`src/rtl/serial_subtractor_pkg.sv`:
```
// Shared types for the bit-serial subtractor: FSM state encoding and the
// one-bit full-subtractor result.
package serial_subtractor_pkg;

  typedef enum logic [1:0] {
    ST_IDLE = 2'd0,
    ST_CALC = 2'd1,
    ST_DONE = 2'd2
  } state_t;

  typedef struct packed {
    logic d;
    logic bo;
  } sub_bit_t;

endpackage

```
`src/rtl/serial_sub_cell.sv`:
```
// Combinational 1-bit full subtractor: {bo,d} = a - b - bi.
module serial_sub_cell
  import serial_subtractor_pkg::*;
(
  input  logic a,
  input  logic b,
  input  logic bi,
  output logic d,
  output logic bo
);

  sub_bit_t res;

  always_comb begin
    res.d  = a ^ b ^ bi;
    // Borrow when a=0,b=1, or when the bits match and a borrow ripples in.
    res.bo = (~a & b) | (~(a ^ b) & bi);
  end

  assign d  = res.d;
  assign bo = res.bo;

endmodule

```
`src/rtl/serial_subtractor.sv`:
```
// Bit-serial LSB-first subtractor: {bout,diff} = a - b - bin, one bit per
// cycle through a single full-subtractor cell and a borrow flop.
module serial_subtractor
  import serial_subtractor_pkg::*;
#(
  parameter int WIDTH = 4
) (
  input  logic             clk,
  input  logic             rst_n,
  input  logic             in_valid,
  output logic             in_ready,
  input  logic [WIDTH-1:0] a,
  input  logic [WIDTH-1:0] b,
  input  logic             bin,
  output logic             out_valid,
  input  logic             out_ready,
  output logic [WIDTH-1:0] diff,
  output logic             bout
);

  localparam int CNT_W = (WIDTH > 1) ? $clog2(WIDTH) : 1;
  localparam logic [CNT_W-1:0] CNT_LAST = CNT_W'(WIDTH - 1);

  state_t           state;
  logic [CNT_W-1:0] cnt;
  logic [WIDTH-1:0] a_sr;
  logic [WIDTH-1:0] b_sr;
  logic [WIDTH-1:0] res_sr;
  logic [WIDTH-1:0] res_nxt;
  logic             brw;
  logic             d;
  logic             bo;

  serial_sub_cell u_cell (
    .a  (a_sr[0]),
    .b  (b_sr[0]),
    .bi (brw),
    .d  (d),
    .bo (bo)
  );

  assign res_nxt   = {d, res_sr[WIDTH-1:1]};
  assign in_ready  = (state == ST_IDLE);
  assign out_valid = (state == ST_DONE);

  always_ff @(posedge clk or negedge rst_n) begin
    if (!rst_n) begin
      state  <= ST_IDLE;
      cnt    <= '0;
      a_sr   <= '0;
      b_sr   <= '0;
      res_sr <= '0;
      brw    <= 1'b0;
      diff   <= '0;
      bout   <= 1'b0;
    end else begin
      case (state)
        ST_CALC: begin
          a_sr   <= a_sr >> 1;
          b_sr   <= b_sr >> 1;
          res_sr <= res_nxt;
          brw    <= bo;
          if (cnt == CNT_LAST) begin
            // Publish only on completion so diff/bout hold until the next op ends.
            cnt   <= '0;
            diff  <= res_nxt;
            bout  <= bo;
            state <= ST_DONE;
          end else begin
            cnt <= cnt + CNT_W'(1);
          end
        end
        ST_DONE: begin
          if (out_ready) state <= ST_IDLE;
        end
        ST_IDLE: begin
          if (in_valid) begin
            a_sr  <= a;
            b_sr  <= b;
            brw   <= bin;
            cnt   <= '0;
            state <= ST_CALC;
          end
        end
        default: state <= ST_IDLE;
      endcase
    end
  end

endmodule

```
`config.mk`:
```
export PLATFORM = ihp-sg13g2
export DESIGN_NAME = serial_subtractor
export DESIGN_NICKNAME = d
export VERILOG_FILES = /design/src/rtl/serial_subtractor_pkg.sv /design/src/rtl/serial_sub_cell.sv /design/src/rtl/serial_subtractor.sv
export SDC_FILE = /design/constraint.sdc
export NUM_CORES = 1
export LEC_CHECK = 0
export ABC_CLOCK_PERIOD_IN_PS = 1100
export BUFFER_PORTS_ARGS = -buffer_cell sg13g2_buf_2
export CORE_AREA = 22 22 85 88
export DETAILED_ROUTE_END_ITERATION = 7
export DIE_AREA = 0 0 107 110
export PLACE_DENSITY = 0.79
export SYNTH_ARGS = -nofsm -noshare
export SYNTH_HDL_FRONTEND = slang
export SYNTH_HIERARCHICAL = 1
export SYNTH_SLANG_ARGS = --single-unit
```
`constraint.sdc`:
```
create_clock -name clk -period 1.1 [get_ports clk]
set_input_delay 0.165 -clock clk [delete_from_list [all_inputs] [get_ports clk]]
set_output_delay 0.165 -clock clk [all_outputs]
set_load 0.1 [all_outputs]
```
# ---- Yosys cells after proc, flatten, opt, wreduce, memory -nomap -nowiden
# Index checks and enable logic that the tools add are counted.
dict set report totals {
  output_inout_bits 7
  reg_bits 22
}
dict set report op_classes {
  n_eq_ne 6
  add_sub_neg 1
  n_reduce_logical 5
  bitwise 7
  muxes 13
}
# op n
set ops {}
lappend ops {{$pmux 4 s2} 2}
lappend ops {{$mux 2} 5}
lappend ops {{$mux 4} 2}
lappend ops {{$pmux 2 s3} 1}
lappend ops {{$eq 2x2->1 const B} 2}
lappend ops {{$ne 2x2->1 const B} 2}
lappend ops {{$pmux 2 s2} 1}
lappend ops {{$reduce_and 2->1} 2}
lappend ops {{$reduce_and 3->1} 1}
lappend ops {{$add 2x1->2 const B} 1}
lappend ops {{$and 1x1->1} 2}
lappend ops {{$eq 2x1->1 const B} 1}
lappend ops {{$logic_not 2->1} 1}
lappend ops {{$ne 2x1->1 const B} 1}
lappend ops {{$not 1->1} 2}
lappend ops {{$pmux 1 s2} 1}
lappend ops {{$reduce_bool 2->1} 1}
lappend ops {{$xor 1x1->1} 2}
lappend ops {{$mux 1} 1}
lappend ops {{$or 1x1->1} 1}

# ---- Longest topological paths before layout
# Gate-level depths: netlist of the first run.
dict set report depth {
  ltp_word 5
  depth_mapped 5
  depth_no_buf 4
}

# ---- Modules after synthesis
# Netlist of the first run, hierarchy kept.
# mod cells_each seq_area_each_um2 n_inst area_each_um2
set modules_own_cells {}
lappend modules_own_cells {serial_subtractor 88 1028.8 1 1741.3}
lappend modules_own_cells {serial_sub_cell 5 0.0 1 52.6}

# ---- Worst setup path before layout of the first run
# No wires, ideal clock.
dict set report synth_path {
  kind {register to register}
  start {register state[1]}
  end {register state[1]}
  path_stages_with_launch 4
  synth_period_minus_slack_ns 1.207
  setup_ns 0.122
  arrival_time_ns 1.085
  slack_ns -0.107
  path_buffers 0
  t_required_ns 0.978
  cell_sequence {dfrbpq_1 -> nor2b_1 -> nand2b_1 -> nand2b_1}
}
dict set report synth_via {
  elab_chain_len 3
}
# item line
set synth_lines {}
lappend synth_lines {{from (decl)} serial_subtractor.sv:24} ;# state_t state;
lappend synth_lines {{from (signal assigned)} serial_subtractor.sv:48} ;# state <= ST_IDLE;
lappend synth_lines {{from (signal assigned)} serial_subtractor.sv:68} ;# state <= ST_DONE;
lappend synth_lines {{from (signal assigned)} serial_subtractor.sv:74} ;# if (out_ready) state <= ST_IDLE;
lappend synth_lines {{$eq 2x2->1 (*)} -}
lappend synth_lines {{via out_valid} serial_subtractor.sv:15} ;# output logic out_valid,
lappend synth_lines {{$ne 2x1->1 (no line)} -}
lappend synth_lines {{$reduce_and 3->1 (no line)} -}
# The timed path passes the listed nets; every way through them passes the cells marked *.
# A chain may end at the register's enable or synchronous reset.

# ---- Worst setup path after layout of the first run
dict set report layout_path {
  start {register state[1]}
  end {output port out_valid}
}
dict set report layout_via {
  elab_chain_len 1
}
# item line
set layout_lines {}
lappend layout_lines {{$eq 2x2->1} serial_subtractor.sv:44} ;# assign out_valid = (state == ST_DONE);
lappend layout_lines {{to (decl)} serial_subtractor.sv:15}
# Every way passes these cells.

==> impl_metrics.json, run 1 <==
{
  "cp_slowest_cell": "dfrbpq_1",
  "worst_slew_pin_slew_ns": 0.275,
  "period_needed_ns": 1.02,
  "grt_usage_pct": 4.15,
  "place_area_um2": 1990,
  "fin_crit_sh_pct": 92.5,
  "hold_buffers": 0,
  "insertion_delay_ns": 0.20,
  "status": "completed",
  "finalNonFillerCells": 123,
  "hold_viol": 0,
  "cts_root_buf": "buf_2",
  "ant_nets": 0,
  "hold_path_class": "primary input to flop",
  "synth_area_leaders": "dfrbpq_1 (57%), a22oi_1 (8.5%), mux2_1 (8.1%), nor2b_1 (4.6%), o21ai_1 (4.0%)",
  "final_cell_mix": "buf_2 (25), dfrbpq_1 (21), a22oi_1 (14)",
  "numCtsBuffers": 5,
  "synth_top_area_share_pct": 57.3,
  "syn_area_um2": 1790,
  "wl_metal4_um": 64,
  "post-dp-hpwl_um": 2360,
  "clkTransAtPathRegs_ns": 0.07,
  "wl_metal2_um": 1550,
  "pin_count": 20,
  "required_ns": 0.94,
  "top_layer": "Metal4",
  "cts.sinks": 21,
  "clock_path_buffers": 2,
  "fmax_mhz": 982,
  "powerDensity_nw_per_um2": 1520,
  "peakVddDrop_mv": 6.96,
  "crit_path_end_kind": "primary output",
  "row_count": 17,
  "drc_errors": 0,
  "hold_ws_ns": 0.143,
  "finalWirelength_um": 3070,
  "drv_slew": 0,
  "slew_headroom_pct": 89.1,
  "synth_seq_area_share_pct": 57.3,
  "vias_per_cell": 6.24,
  "postCtsSetupRepairBufs": 0,
  "path_buf_inv": 1,
  "cts_resized": 0,
  "n_antenna_cell": 0,
  "finalWorstSetupSlack_ns": 0.0821,
  "grt_pass1_vias": 804,
  "gp_congestion": 0.523,
  "drt_first_pass_iters": 4,
  "worstSetupStartpointType": "flop",
  "p_leak_nw": 134,
  "cts_tree": "built",
  "path_class": "flop to primary output",
  "yosysWarnings": 4,
  "tapcell.inserted": 0,
  "area_growth_pct": 14.3,
  "worst_ep_arrival_time_ns": 0.85,
  "drv_fanout": 0,
  "die_h_um": 110,
  "worstPathCellList": "nor2b_2, buf_2",
  "htree_levels": 2,
  "dieArea_um2": 11800,
  "grt_max_degree": 9,
  "io_buffers": 19,
  "grt_first_pass_wirelength_um": 5100,
  "max_cap_violations": 0,
  "drive_gt1_share_pct": 23.6,
  "crit_family": "flip-flops",
  "grt.overflow.total": 0,
  "vias": 767,
  "wl_per_cell_um": 24.9,
  "rsz0062_at_grt": "no",
  "setup_viol": 0,
  "dieWidth_um": 107,
  "postLayoutCellArea_um2": 2050,
  "fin_nets": 135,
  "dpl.cell_count": 115,
  "slowest_delay_ns": 0.27,
  "ys_types": 19,
  "drt_iter0_drc": 56,
  "post-place-ws_ns": 0.177,
  "wl_metal3_um": 1450,
  "final_common_cell": "buf_2",
  "synth-seq-cells": 21,
  "core-area_um2": 4040,
  "syn_nets": 106,
  "start_util_pct": 44.4,
  "clock_skew_ns": 0.0115,
  "antenna_found_initial": 0,
  "crit_fanout": 6,
  "synth_top_area_cell": "dfrbpq_1",
  "synth.avg_cell_area_um2": 19.3,
  "syn-instance-count": 93,
  "final.setup.tns_ns": 0
}
registers in the layout, summed over array words and instances, names as in the netlist:
name and cells:
a_sr 4, b_sr 4, diff 4, res_sr 3, cnt 2, state 2, bout 1, brw 1
worst paths after layout:
| kind | start | to | slack [ns] | cells past startpoint |
|---|---|---|---|---|
| max in group asynchronous | rst_n | state[0] | 0.60 | 2 |
| min reg2reg | b_sr[3] | b_sr[3] | 0.32 | 2 |
| min | b[3] | b_sr[3] | 0.14 | 3 |
| min in group asynchronous | rst_n | a_sr[1] | 0.19 | 1 |
| max reg2reg | state[1] | a_sr[2] | 0.13 | 5 |
| max | state[1] | out_valid | 0.08 | 2 |
worst register-to-register path, delay by kind of cell (launching register included):
family	cells	stage delay (ns)
flip-flops	1	0.27
buffers and inverters	2	0.36
AND/OR/NAND/NOR	2	0.14
AO/OA/AOI/OAI	1	0.08
Yosys cell counts:
master and count:
and3_1 2, nor2b_2 1, nor2_1 3, nor2b_1 9, nand2_1 9, nand3_1 2, a22oi_1 14, buf_2 1
buf_8 1, dfrbpq_1 21, nand2b_1 3, inv_1 2, buf_4 1, nor3_1 1, mux2_1 8, buf_1 3
o21ai_1 8, xnor2_1 2, nand3b_1 2
metrics by stage:
stage	util [%]	total power, W
2_1_floorplan	-	0.00264
3_3_place_gp	49.2	0.00284
3_5_place_dp	49.2	0.00288
4_1_cts	50.7	0.00314
5_1_grt	50.7	0.00330
6_report	50.7	0.00313
metal layers:
layer / up-vias / track usage [%]
Metal1: 401 / -
Metal2: 349 / 10.6
Metal3: 17 / 6.46
Metal4: 0 / 0
Metal5: - / 0
logic make-up (layout without fill, tap and decap cells):
| family | Yosys count | in the layout | share of synthesized area, % |
|---|---|---|---|
| compound gates | 22 | 22 | 12.5 |
| xor+xnor | 2 | 2 | 1.62 |
| buf+inv | 8 | 38 | 4.45 |
| flops | 21 | 21 | 57.3 |
| mux | 8 | 8 | 8.09 |
| simple gates | 32 | 32 | 16.0 |
layout make-up:
| class | instances | area, um^2 |
|---|---|---|
| Fill cell | 236 | 1990 |
| Timing Repair Buffer | 28 | 256 |
| Inverter | 2 | 10.9 |
| Clock buffer | 5 | 45.4 |
| Sequential cell | 21 | 1030 |
| Multi-Input combinational cell | 64 | 693 |
| Clock inverter | 3 | 16.3 |
report_power, final:
| part | internal [W] | switching [W] | total (W) |
|---|---|---|---|
| Sequential | 0.00150 | 0.000164 | 0.00166 |
| Clock | 0.0000991 | 0.000170 | 0.000269 |
| Combinational | 0.000443 | 0.000753 | 0.00120 |
| Total | 0.00204 | 0.00109 | 0.00313 |
(Power assumes the default switching activity.)
==> inputs of run 2 (changes only) <==
- ABC_AREA: default -> 1
- CTS_CLUSTER_DIAMETER: default -> 60
- PLACE_DENSITY: 0.79 -> 0.84
- REMOVE_ABC_BUFFERS: default -> 1
==> impl_metrics.json, run 2 <==
{
  "worst_slew_pin_slew_ns": 0.231,
  "grt_pass1_vias": 900,
  "drive_gt1_share_pct": 20.7,
  "grt_usage_pct": 4.28,
  "seqCellArea_um2": 1030,
  "fin_nets": 176,
  "crit_path_end_kind": "primary output",
  "synth_area_leaders": "dfrbpq_1 (52%), nand2_1 (12%), nor2_1 (5.5%), buf_16 (4.6%), inv_1 (4.4%)",
  "rr_endpoint": "b_sr[2]",
  "p_leak_nw": 127,
  "drt_first_pass_iters": 4,
  "rr_worst_depth": 5,
  "max_cap_violations": 0,
  "path_class": "flop to primary output",
  "final_cell_mix": "nand2_1 (33), buf_2 (23), dfrbpq_1 (20)",
  "tapcell.inserted": 0,
  "dpl.cell_count": 156,
  "clock_path_buffers": 2,
  "crit_fanout": 4,
  "row_count": 17,
  "grt_max_degree": 9,
  "area_growth_pct": 10.7,
  "synth.avg_cell_area_um2": 15.1,
  "fin_crit_sh_pct": 86.4,
  "rr_startpoint": "state[1]",
  "worst_ep_arrival_time_ns": 0.79,
  "wl_per_cell_um": 20.4,
  "cts.sinks": 21,
  "slew_headroom_pct": 90.8,
  "cts_tree": "built",
  "slowest_delay_ns": 0.25,
  "start_util_pct": 48.8,
  "fillers": 231,
  "numCtsBuffers": 5,
  "io_buffers": 19,
  "pin_count": 20,
  "dieArea_um2": 11800,
  "dieWidth_um": 107,
  "post-dp-hpwl_um": 2640,
  "die_h_um": 110,
  "hold_path_class": "primary input to flop",
  "vias": 877,
  "n_antenna_cell": 0,
  "syn-instance-count": 131,
  "syn_area_um2": 1970,
  "cp_slowest_cell": "dfrbpq_2",
  "setup_viol": 0,
  "synth_ff_type": "dfrbpq_1",
  "grt_first_pass_wirelength_um": 5320,
  "holdPathStages": 3,
  "multi_input_area_um2": 713,
  "wl_metal4_um": 122,
  "worstSetupStartpointType": "flop",
  "yosysWarnings": 4,
  "required_ns": 0.94,
  "synth_seq_area_share_pct": 52.2,
  "worstHoldStart": "b[3]",
  "finalWirelength_um": 3350,
  "drt_iter0_drc": 96,
  "drc_errors": 0,
  "drv_slew": 0,
  "ys_types": 17,
  "antenna_found_initial": 0,
  "reg.largest.list": "a_sr: 4 flops, b_sr: 4 flops, diff: 4 flops",
  "worstHoldEndpoint": "b_sr[3]",
  "vias_per_cell": 5.35,
  "clock_skew_ns": 0.00788,
  "synth_top_area_share_pct": 52.2,
  "final.setup.tns_ns": 0,
  "yosysMostFrequentCell": "nand2_1",
  "p_total_w": 0.00339,
  "hold_viol": 0,
  "status": "completed",
  "r2r_slack_ns": 0.19,
  "worstPathCellList": "inv_8, nor2_1, buf_4",
  "fmax_mhz": 1050,
  "rsz0062_at_grt": "no",
  "synth-seq-cells": 21,
  "ant_nets": 0,
  "period_needed_ns": 0.950,
  "powerDensity_nw_per_um2": 1550,
  "htree_levels": 2,
  "gp_congestion": 0.453,
  "netlist_top_cells_count": "nand2_1 (33), dfrbpq_1 (21), inv_1 (16)",
  "finalNonFillerCells": 164,
  "cts_root_buf": "buf_2",
  "hold_buffers": 0,
  "peakVddDrop_mv": 13.3,
  "wl_metal2_um": 2040,
  "synth_top_area_cell": "dfrbpq_1",
  "final_common_cell": "nand2_1",
  "wl_metal3_um": 1190,
  "grt.overflow.total": 0,
  "clkTransAtPathRegs_ns": 0.07,
  "insertion_delay_ns": 0.20,
  "drv_fanout": 0,
  "core-area_um2": 4040
}
-- run 2: worst max-delay path by stage --
stage                  start   endpoint  slack [ns]  cells after the start
floorplan           state[1]    a_sr[0]       -0.43                      5
global placement    state[1]     cnt[1]        0.24                      5
detailed placement  state[1]    b_sr[2]        0.18                      6
CTS                 state[1]   in_ready        0.02                      2
global route        state[1]  out_valid        0.06                      3
finish              state[1]  out_valid        0.15                      3
-- run 2: layer usage --
metal | track usage [%] | share of wire, % | vias to the layer above
Metal5 | 0 | 0 | -
Metal4 | 0 | 3.6 | 0
Metal3 | 5.32 | 35 | 19
Metal2 | 12.6 | 61 | 375
Metal1 | - | - | 483
-- run 2: layout make-up --
class / instances / area share (%)
Sequential cell: 21 / 47.2
Inverter: 19 / 5.49
Clock inverter: 3 / 0.748
Timing Repair Buffer: 29 / 11.8
Multi-Input combinational cell: 87 / 32.7
Clock buffer: 5 / 2.08
-- run 2: cell families after synthesis --
| logic type | after synthesis | share of synthesized area, % |
|---|---|---|
| flip-flops | 21 | 52.2 |
| buffers and inverters | 23 | 11.9 |
| AO/OA/AOI/OAI | 15 | 6.90 |
| AND/OR/NAND/NOR | 72 | 29.1 |
-- run 2: repair_timing --
action	in CTS	in global routing
setup endpoints to repair	1	2
setup buffers	0	0
resized for setup	1	3
gates cloned	0	0
-- run 2: metrics by stage --
step                area, um^2  util [%]  setup WS (ns)  hold slack (ns)
floorplan                 1860         -         -0.430            0.262
CTS                       2170      53.7         0.0187            0.138
global route              2180      54.0         0.0566            0.137
detailed placement        2100      52.1          0.175            0.285
global placement          2100      52.1          0.240            0.279
finish                    2180      54.0          0.150            0.142
-- run 2: report_power, final --
group / total (W) / switching, W / internal [W]
Clock: 0.000268 / 0.000169 / 0.0000991
Combinational: 0.00142 / 0.000966 / 0.000449
Sequential: 0.00170 / 0.000161 / 0.00154
Total: 0.00339 / 0.00130 / 0.00209
-- run 2: worst max-delay path: cells and delay by family, from the launching register on --
| family | cells | cell delay [ns] |
|---|---|---|
| buffers and inverters | 2 | 0.24 |
| AND/OR/NAND/NOR | 1 | 0.10 |
| flip-flops | 1 | 0.25 |
==> inputs of run 3 (changes only) <==
- ABC_AREA: 1 -> default
- CTS_BUF_LIST: default -> sg13g2_buf_4 sg13g2_buf_8 sg13g2_buf_16
- PLACE_DENSITY: 0.84 -> 0.79
==> impl_metrics.json, run 3 (synthesized netlist as in run 1, its figures left out) <==
{
  "io_buffers": 19,
  "drt_iter0_drc": 22,
  "hold_buffers": 0,
  "seqCellArea_um2": 1030,
  "die_h_um": 110,
  "worstSetupStartpointType": "flop",
  "status": "completed",
  "grt_pass1_vias": 711,
  "cts_resized": 0,
  "dieArea_um2": 11800,
  "cts.sinks": 21,
  "reg.largest.list": "a_sr: 4 flops, b_sr: 4 flops, diff: 4 flops",
  "drc_errors": 0,
  "required_ns": 0.94,
  "wl_per_cell_um": 22.8,
  "tapcell.inserted": 0,
  "gp_congestion": 0.482,
  "vias": 713,
  "grt.overflow.total": 0,
  "clock_path_buffers": 2,
  "finalWorstSetupSlack_ns": 0.112,
  "max_cap_violations": 0,
  "postLayoutCellArea_um2": 2060,
  "path_buf_inv": 2,
  "drive_gt1_share_pct": 21.0,
  "drv_slew": 0,
  "cp_slowest_cell": "buf_2",
  "setup_viol": 0,
  "clock_skew_ns": 0.00314,
  "rr_worst_depth": 3,
  "cts_root_buf": "buf_4",
  "finalWirelength_um": 2830,
  "post-place-ws_ns": 0.132,
  "rr_endpoint": "bout",
  "htree_levels": 2,
  "ant_nets": 0,
  "crit_family": "buffers and inverters",
  "path_class": "flop to primary output",
  "numCtsBuffers": 5,
  "grt_usage_pct": 3.60,
  "period_needed_ns": 0.988,
  "place_area_um2": 1970,
  "area_growth_pct": 14.9,
  "row_count": 17,
  "powerDensity_nw_per_um2": 1540,
  "n_antenna_cell": 0,
  "wl_metal3_um": 1140,
  "fin_nets": 136,
  "rr_startpoint": "state[0]",
  "drv_fanout": 0,
  "postCtsSetupRepairBufs": 0,
  "fmax_mhz": 1010,
  "holdPathStages": 3,
  "fillers": 242,
  "worstHoldEndpoint": "a_sr[3]",
  "hold_ws_ns": 0.154,
  "post-dp-hpwl_um": 2220,
  "peakVddDrop_mv": 14.9,
  "multi_input_area_um2": 686,
  "worst_ep_arrival_time_ns": 0.82,
  "grt_max_degree": 9,
  "fin_crit_sh_pct": 89.9,
  "worst_slew_pin_slew_ns": 0.260,
  "grt_first_pass_wirelength_um": 4440,
  "final_cell_mix": "dfrbpq_1 (21), buf_2 (20), a22oi_1 (14)",
  "core-area_um2": 4040,
  "start_util_pct": 44.4,
  "slew_headroom_pct": 89.6,
  "dieWidth_um": 107,
  "drt_first_pass_iters": 4,
  "wl_metal4_um": 37,
  "worstHoldStart": "a[3]",
  "vias_per_cell": 5.75,
  "antenna_found_initial": 0,
  "insertion_delay_ns": 0.19,
  "rsz0062_at_grt": "no",
  "worstPathCellList": "buf_1, nor2_1, buf_2",
  "wl_metal2_um": 1650,
  "p_leak_nw": 132,
  "r2r_slack_ns": 0.12,
  "cts_tree": "built",
  "crit_fanout": 6,
  "slowest_delay_ns": 0.22,
  "hold_path_class": "primary input to flop",
  "hold_viol": 0,
  "final_common_cell": "dfrbpq_1",
  "crit_path_end_kind": "primary output",
  "clkTransAtPathRegs_ns": 0.04,
  "pin_count": 20
}
==> run 3: changes by cell type in the layout (fill, tap and decap cells not counted), sizes merged <==
cell and delta:
nand2 -27, inv -17, a22oi +14, nor2 -13, mux2 +8, a21oi -7, nor3 -6, nand3 -3
nor2b +3, and3 +2, nand2b +2, nand3b +2, xnor2 +2
==> run 3: worst register-to-register path: stages, from the launching register on <==
cell and delay (ns):
dfrbpq_1 0.25, nor2b_2 0.18, and3_1 0.24, mux2_1 0.20
==> run 3: area by class of cell <==
class | count | area share [%]
clock buffer | 5 | 3.52
sequential | 21 | 49.9
inverter | 2 | 0.528
clock inverter | 3 | 0.792
timing repair buffer | 29 | 12.0
multi-input combinational | 64 | 33.3
==> run 3: worst max-delay path by stage <==
stage / cells past startpoint / start / end / slack, ns
floorplan: 3 / state[1] / state[1] / -0.33
global placement: 3 / state[0] / bout / 0.18
detailed placement: 3 / state[0] / bout / 0.13
CTS: 3 / state[1] / in_ready / 0.09
global route: 3 / state[1] / in_ready / 0.04
finish: 3 / state[1] / in_ready / 0.11
==> run 3: power by group <==
| group | switching (W) | internal, W | total, W |
|---|---|---|---|
| Combinational | 0.000729 | 0.000421 | 0.00115 |
| Sequential | 0.000167 | 0.00150 | 0.00167 |
| Clock | 0.000168 | 0.000175 | 0.000343 |
==> run 3: metrics by stage <==
step / TNS (ns) / power, W / instances / utilization [%]
floorplan: -0.654 / 0.00255 / 87 / -
finish: 0 / 0.00316 / 124 / 51.0
detailed placement: 0 / 0.00284 / 116 / 48.8
global route: 0 / 0.00334 / 124 / 51.0
CTS: 0 / 0.00319 / 124 / 51.0
global placement: 0 / 0.00282 / 116 / 48.8
==> run 3: layer usage <==
layer,part of all wire (%),vias up,GRT usage [%]
Metal1,-,404,-
Metal2,58,303,9.40
Metal3,40,6,5.45
Metal4,1.3,0,0
Metal5,0,-,0
